==> src/rtl/si5340_cfg_writer_if.sv <==
// Byte-source and bus-write handshake bundle for the Si5340 configuration writer.
// The writer uses the master modport; the byte source / bus-write side uses slave.
interface si5340_cfg_writer_if #(
    parameter int DATA_WIDTH = 8
);
    logic [DATA_WIDTH-1:0] byte_i;
    logic                  byte_valid_i;
    logic                  byte_req_o;
    logic [7:0]            wr_addr_o;
    logic [7:0]            wr_data_o;
    logic                  wr_valid_o;
    logic                  wr_ready_i;
    logic [7:0]            page_o;
    logic                  done_o;

    modport master (
        input  byte_i,
        input  byte_valid_i,
        input  wr_ready_i,
        output byte_req_o,
        output wr_addr_o,
        output wr_data_o,
        output wr_valid_o,
        output page_o,
        output done_o
    );

    modport slave (
        output byte_i,
        output byte_valid_i,
        output wr_ready_i,
        input  byte_req_o,
        input  wr_addr_o,
        input  wr_data_o,
        input  wr_valid_o,
        input  page_o,
        input  done_o
    );
endinterface

==> src/rtl/si5340_cfg_writer.sv <==
// Assembles 3-byte config words (data, addr_lo, addr_hi) and issues Si5340 register
// writes, inserting a page-select write whenever the target page is not yet programmed.
module si5340_cfg_writer #(
    parameter int         DATA_WIDTH  = 8,
    parameter int         MEM_WIDTH   = 24,
    parameter int         WORD_NUMBER = 326,
    parameter logic [7:0] PAGE_REG    = 8'h01
) (
    input logic                    clk_i,
    input logic                    rst_i,
    si5340_cfg_writer_if.master    bus
);

    localparam int BYTES = MEM_WIDTH / DATA_WIDTH;
    localparam int BCW   = (BYTES > 1) ? $clog2(BYTES) : 1;
    localparam int WCW   = (WORD_NUMBER > 1) ? $clog2(WORD_NUMBER) : 1;
    localparam logic [BCW-1:0] LAST_BYTE = BCW'(BYTES - 1);
    localparam logic [WCW-1:0] LAST_WORD = WCW'(WORD_NUMBER - 1);

    typedef enum logic [2:0] {
        COLLECT,
        CHECK,
        PAGE_WR,
        REG_WR,
        NEXT
    } state_t;

    state_t         state_q, state_d;
    logic [BCW-1:0] byte_cnt_q, byte_cnt_d;
    logic [WCW-1:0] word_cnt_q, word_cnt_d;
    logic [7:0]     page_q, page_d;
    logic           page_valid_q, page_valid_d;
    logic           wr_valid_q, wr_valid_d;
    logic [7:0]     wr_addr_q, wr_addr_d;
    logic [7:0]     wr_data_q, wr_data_d;

    logic [DATA_WIDTH-1:0] slot_q [BYTES];
    logic [MEM_WIDTH-1:0]  word_w;
    logic [7:0]            cfg_data;
    logic [7:0]            addr_lo;
    logic [7:0]            addr_hi;
    logic                  byte_fire;
    logic                  wr_fire;

    assign byte_fire = (state_q == COLLECT) && bus.byte_valid_i;
    assign wr_fire   = wr_valid_q && bus.wr_ready_i;

    // One register per byte slot; the byte counter picks which slot captures.
    for (genvar gi = 0; gi < BYTES; gi++) begin : g_slot
        always_ff @(posedge clk_i) begin
            if (rst_i) begin
                slot_q[gi] <= '0;
            end else if (byte_fire && (byte_cnt_q == BCW'(gi))) begin
                slot_q[gi] <= bus.byte_i;
            end
        end
        assign word_w[gi*DATA_WIDTH +: DATA_WIDTH] = slot_q[gi];
    end

    assign cfg_data = word_w[7:0];
    assign addr_lo  = word_w[15:8];
    assign addr_hi  = word_w[23:16];

    always_ff @(posedge clk_i) begin
        if (rst_i) begin
            state_q      <= COLLECT;
            byte_cnt_q   <= '0;
            word_cnt_q   <= '0;
            page_q       <= 8'h00;
            page_valid_q <= 1'b0;
            wr_valid_q   <= 1'b0;
            wr_addr_q    <= 8'h00;
            wr_data_q    <= 8'h00;
        end else begin
            state_q      <= state_d;
            byte_cnt_q   <= byte_cnt_d;
            word_cnt_q   <= word_cnt_d;
            page_q       <= page_d;
            page_valid_q <= page_valid_d;
            wr_valid_q   <= wr_valid_d;
            wr_addr_q    <= wr_addr_d;
            wr_data_q    <= wr_data_d;
        end
    end

    always_comb begin
        state_d      = state_q;
        byte_cnt_d   = byte_cnt_q;
        word_cnt_d   = word_cnt_q;
        page_d       = page_q;
        page_valid_d = page_valid_q;
        wr_valid_d   = wr_valid_q;
        wr_addr_d    = wr_addr_q;
        wr_data_d    = wr_data_q;

        case (state_q)
            COLLECT: begin
                if (byte_fire) begin
                    if (byte_cnt_q == LAST_BYTE) begin
                        byte_cnt_d = '0;
                        state_d    = CHECK;
                    end else begin
                        byte_cnt_d = byte_cnt_q + 1'b1;
                    end
                end
            end

            CHECK: begin
                wr_valid_d = 1'b1;
                if (!page_valid_q || (addr_hi != page_q)) begin
                    state_d   = PAGE_WR;
                    wr_addr_d = PAGE_REG;
                    wr_data_d = addr_hi;
                end else begin
                    state_d   = REG_WR;
                    wr_addr_d = addr_lo;
                    wr_data_d = cfg_data;
                end
            end

            PAGE_WR: begin
                if (wr_fire) begin
                    page_d       = addr_hi;
                    page_valid_d = 1'b1;
                    wr_valid_d   = 1'b0;
                    state_d      = REG_WR;
                end
            end

            REG_WR: begin
                // Arriving from PAGE_WR, valid is low for one cycle so the two
                // writes are never accepted on consecutive edges.
                if (!wr_valid_q) begin
                    wr_valid_d = 1'b1;
                    wr_addr_d  = addr_lo;
                    wr_data_d  = cfg_data;
                end else if (wr_fire) begin
                    wr_valid_d = 1'b0;
                    state_d    = NEXT;
                    if (addr_lo == PAGE_REG) begin
                        page_d       = cfg_data;
                        page_valid_d = 1'b1;
                    end
                end
            end

            NEXT: begin
                state_d = COLLECT;
                if (word_cnt_q == LAST_WORD) begin
                    word_cnt_d   = '0;
                    page_valid_d = 1'b0;
                end else begin
                    word_cnt_d = word_cnt_q + 1'b1;
                end
            end

            default: begin
                state_d = COLLECT;
            end
        endcase
    end

    assign bus.byte_req_o = (state_q == COLLECT);
    assign bus.wr_valid_o = wr_valid_q;
    assign bus.wr_addr_o  = wr_addr_q;
    assign bus.wr_data_o  = wr_data_q;
    assign bus.page_o     = page_q;
    assign bus.done_o     = (state_q == NEXT) && (word_cnt_q == LAST_WORD);

endmodule

==> src/flat_wrapper.sv <==
// flat-port wrapper written by rule: the top's interface ports become plain ports
module si5340_cfg_writer_flat 
#(
    parameter int         DATA_WIDTH  = 8,
    parameter int         MEM_WIDTH   = 24,
    parameter int         WORD_NUMBER = 326,
    parameter logic [7:0] PAGE_REG    = 8'h01
)
  (clk_i, rst_i, bus_byte_i, bus_byte_valid_i, bus_wr_ready_i, bus_byte_req_o, bus_wr_addr_o, bus_wr_data_o, bus_wr_valid_o, bus_page_o, bus_done_o);
  si5340_cfg_writer_if #(.DATA_WIDTH(DATA_WIDTH)) bus_i ();
  input logic clk_i;
  input logic rst_i;
  input wire logic [$bits(bus_i.byte_i)-1:0] bus_byte_i;
  input wire logic [$bits(bus_i.byte_valid_i)-1:0] bus_byte_valid_i;
  input wire logic [$bits(bus_i.wr_ready_i)-1:0] bus_wr_ready_i;
  output wire logic [$bits(bus_i.byte_req_o)-1:0] bus_byte_req_o;
  output wire logic [$bits(bus_i.wr_addr_o)-1:0] bus_wr_addr_o;
  output wire logic [$bits(bus_i.wr_data_o)-1:0] bus_wr_data_o;
  output wire logic [$bits(bus_i.wr_valid_o)-1:0] bus_wr_valid_o;
  output wire logic [$bits(bus_i.page_o)-1:0] bus_page_o;
  output wire logic [$bits(bus_i.done_o)-1:0] bus_done_o;
  assign bus_i.byte_i = bus_byte_i;
  assign bus_i.byte_valid_i = bus_byte_valid_i;
  assign bus_i.wr_ready_i = bus_wr_ready_i;
  assign bus_byte_req_o = bus_i.byte_req_o;
  assign bus_wr_addr_o = bus_i.wr_addr_o;
  assign bus_wr_data_o = bus_i.wr_data_o;
  assign bus_wr_valid_o = bus_i.wr_valid_o;
  assign bus_page_o = bus_i.page_o;
  assign bus_done_o = bus_i.done_o;
  si5340_cfg_writer #(.DATA_WIDTH(DATA_WIDTH), .MEM_WIDTH(MEM_WIDTH), .WORD_NUMBER(WORD_NUMBER), .PAGE_REG(PAGE_REG)) u_core (.clk_i(clk_i), .rst_i(rst_i), .bus(bus_i));
endmodule
==> config.mk <==
export PLATFORM = asap7
export DESIGN_NAME = si5340_cfg_writer_flat
export DESIGN_NICKNAME = d
export VERILOG_FILES = /design/src/rtl/si5340_cfg_writer_if.sv /design/src/rtl/si5340_cfg_writer.sv /design/src/flat_wrapper.sv
export SDC_FILE = /design/constraint.sdc
export NUM_CORES = 1
export LEC_CHECK = 0
export CAP_MARGIN = 5
export CORE_MARGIN = 2.5
export CORE_UTILIZATION = 51
export CORNER = BC
export CTS_BUF_LIST = BUFx4_ASAP7_75t_R
export DETAILED_ROUTE_END_ITERATION = 8
export DONT_BUFFER_PORTS = 1
export GPL_TIMING_DRIVEN = 0
export PLACE_DENSITY = 0.69
export SYNTH_ARGS = -nofsm -noshare
export SYNTH_HDL_FRONTEND = slang
export SYNTH_SLANG_ARGS = --single-unit
export TNS_END_PERCENT = 30
==> constraint.sdc <==
# times in ps, capacitances in fF
create_clock -name clk_i -period 310 [get_ports clk_i]
set_clock_uncertainty 20 [all_clocks]
set_input_delay 15.5 -clock clk_i [delete_from_list [all_inputs] [get_ports clk_i]]
set_output_delay 15.5 -clock clk_i [all_outputs]
set_load 3 [all_outputs]
==> metrics.md <==
| Metric | Value |
|---|---|
| Status | complete, no violations |
| CP Launch Point | u_core.state_q[0] |
| Final Cycle Share | 0.822 |
| Clock Path Buffers | 2 |
| Core Footprint | 85.8 sq um |
| Nets | 433 |
| Arr. time, crit path | 274 ps |
| Clock Pin Slew Worst Setup and Hold Paths | 16 ps |
| Max Slew Vio Count | 0 |
| WL final | just under 1 mm |
| GRT overflow | 0 |
| Sequential fraction of the synthesis area | 0.416 |
| Crit end category | flop |
| Area contributors post-synth | DFFHQNx1, INVx1, NAND2x1 |
| Max cap viols | 0 |
| Top routing layer in use | M5 |
| Die area | roughly 210 sq um |
| Reg-to-reg startpoint | u_core.state_q[0] |
| Routed length on M3 | 458 um |
| Routed vias/inst | 6.68 |
| H-tree Lvls | 3 |
| Setup TNS | 0 ps |
| GRT Util Overall | 0.0573 |
| Hold Startpoint | bus_byte_valid_i |
| Detail Route M4 WL | 88 um |
| Synth Instances | between 300 and 400 |
| CTS tree | done |
| Final setup viols | 0 |
| RSZ-0062 raised after global routing | false |
| Global-route wire length before repair | 1.53 mm |
| Reported leakage power | 0.0334 uW |
| Drt wl/cell | 1.97 um |
| Ratio of cells with drive above 1 in the final layout | 0.354 |
| Worst r2r dst | u_core.slot_q[1][6] |
| CP Data Required Time | 330 ps |
| Max_slew headroom | 0.771 |
| R2R setup slack | 55 ps |
| # port buffers | 0 |
| Area Growth Syn to Fin | 16.9% |
| Ant diodes | 0 |
| Synth Warn # | 1 |
| DRT antenna net count | 0 |
| Power Dens Cells | between 10,000 and 15,000 nW/um^2 |
| Worst-path fanout max | 10 |
| Worst hold margin | about 4.7 ps |
| DRC viols | 0 |
| Top Ports | 39 |
| # fillers | 483 |
| Global placement routability congestion | 0.562 |
| Top cell type's share of synthesized area | 0.416 |
| Syn Nets | 365 |
| Fin crit period | around 250 ps |
| Final Hold Viols | 0 |
| Largest net degree at the start of global routing | 12 |
| Synth Register Bits | 64 |
| Worst slew pin tran | 73.2 ps |
| Clock latency at the later pin of the worst-skew pair | around 47 ps |
| Worst reg-to-reg path cell count | 9 |
| Vias in the first global route | a little over 3,000 |
| Clk root buf | BUFx4 |
| TritonCTS buffer count | 9 |
| Die W | about 14 um |
| Initial Util | 0.523 |
| Yosys cell types | 35 |
| Starting DRT DRC Count | 101 |
| Die height | 14.4 um |
| Fmax | 3.93 GHz |
| Min-delay worst type | input port to flop |
| Postcts setup bufs | 0 |
| Worst Setup EP | u_core.slot_q[1][6] |
| DP Wirelength | ~700 um |
| WL M2 | 394 um |
| Syn Area/Cell | around 0.13 sq um |
| Vias | 3,299 |
| DR pass1 iterations | 4 |
| Worst Setup Path Type | flop to flop |
| Syn Std Cell Area | 44.9 sq um |
| Area leader, netlist | DFFHQNx1 |
| VDD IR-drop max | 0.00277 V |
| Std-Cell Rows | 34 |
| Clk sinks | 64 |
| Worst setup SP type | flop |
[logic make-up after synthesis]
| logic type | Yosys count | share of synthesized area |
|---|---|---|
| XOR/XNOR | 6 | 0.0218 |
| AO/OA/AOI/OAI | 80 | 0.212 |
| AND/OR/NAND/NOR | 122 | 0.255 |
| buffers and inverters | 81 | 0.0952 |
| flip-flops | 64 | 0.416 |
[metrics by stage]
stage,cell area [sq um],cells,setup slack [ps],util,power [uW]
3_5_place_dp,46.9,421,63.4,0.546,401
5_1_grt,52.5,494,51.3,0.612,631
4_1_cts,52.5,494,57.9,0.612,616
3_3_place_gp,46.9,421,64.5,0.546,400
6_report,52.5,494,55.3,0.612,616
2_1_floorplan,44.9,353,76.5,-,393
[worst max-delay path: stages (launching register included)]
cell	delay, ps
DFFHQNx1	46
BUFx3	23
AND4x2	33
INVx1	10
OR4x1	29
BUFx3	22
BUFx3	24
OAI21x1	8
OA21x2	17
BUFx2	12
[report_power, final]
| part | switching [uW] | leakage, uW | internal (uW) |
|---|---|---|---|
| Clock | 121 | 0.00104 | 85.3 |
| Combinational | 36.5 | 0.0219 | 37.0 |
| Sequential | 10.7 | 0.0105 | 326 |
| Total | 168 | 0.0334 | 448 |
[flip-flops by register name (all words and copies together) (netlist names), 2 cells and up]
| name | flops |
|---|---|
| u_core.state_q | 3 |
| u_core.slot_q | 24 |
| u_core.bus.page_o | 8 |
| u_core.byte_cnt_q | 2 |
| u_core.bus.wr_data_o | 8 |
| u_core.word_cnt_q | 9 |
| u_core.bus.wr_addr_o | 8 |
[worst min-delay path by stage]
| stage | endpoint | slack (ps) | cells past startpoint |
|---|---|---|---|
| after floorplan | u_core.slot_q[0][0] | -0.9 | 1 |
| after global placement | u_core.slot_q[0][6] | -0.4 | 1 |
| after detailed placement | u_core.slot_q[0][0] | -0.3 | 1 |
| after CTS | u_core.byte_cnt_q[1] | 2 | 6 |
| after global routing | u_core.byte_cnt_q[1] | 4 | 6 |
| final | u_core.byte_cnt_q[1] | 5 | 6 |
[cell usage after synthesis]
cell	n
AND5x1	2
XNOR2x2	5
AO221x1	8
OA21x2	14
NAND2x2	1
OAI21x1	10
AND4x1	10
INVx1	60
BUFx6f	1
OR2x2	9
AND4x2	1
OR4x2	1
OA211x2	17
AND2x4	1
AND3x2	1
NAND2x1	28
BUFx3	4
AOI22x1	1
AOI211x1	8
OR3x1	27
XNOR2x1	1
OR4x1	3
OR2x4	2
AND3x1	14
OR5x1	2
AND2x2	1
BUFx2	15
OA222x2	1
AO21x1	13
AOI21x1	8
DFFHQNx1	64
NAND3x1	1
NOR2x1	15
INVx2	1
OR3x4	3
[placed cells by master, fill, tap and decap left out, types with 2 or more instances in the layout]
master / Yosys / layout
AO21x1: 13 / 13
AO221x1: 8 / 8
OR2x2: 9 / 9
OR3x1: 27 / 27
OR3x4: 3 / 3
OA21x2: 14 / 14
DFFHQNx1: 64 / 64
OA211x2: 17 / 17
XNOR2x2: 5 / 5
BUFx4: 0 / 10
NOR2x1: 15 / 15
INVx1: 60 / 60
BUFx2: 15 / 72
OR4x1: 3 / 3
AND4x1: 10 / 10
OR2x4: 2 / 2
INVx2: 1 / 5
AND5x1: 2 / 2
AND3x1: 14 / 14
OR5x1: 2 / 2
AOI21x1: 8 / 8
OAI21x1: 10 / 10
NAND2x1: 28 / 28
AOI211x1: 8 / 8
BUFx3: 4 / 4
[layer usage]
layer | track usage | vias to the layer above
M6 | 0 | 0
M7 | 0 | -
M4 | 0.0194 | 36
M3 | 0.108 | 167
M2 | 0.133 | 1767
M5 | 0.0188 | 0
M1 | - | 1329
[cell type report]
| cell class | count | area [sq um] | share of cell area |
|---|---|---|---|
| clock inverter | 6 | 0.423 | 0.00806 |
| inverter | 61 | 2.68 | 0.0511 |
| multi-input combinational | 208 | 21.9 | 0.418 |
| clock buffer | 10 | 1.02 | 0.0195 |
| buffer | 20 | 1.59 | 0.0303 |
| sequential | 64 | 18.7 | 0.356 |
| tap | 68 | 1.98 | 0.0378 |
| timing repair buffer | 57 | 4.16 | 0.0792 |
[repair_timing]
| action | CTS | global route |
|---|---|---|
| hold endpoints to repair | 43 | 0 |
| resized for setup | 0 | 0 |
| hold buffers | 57 | 0 |
(Power assumes the default switching activity.)
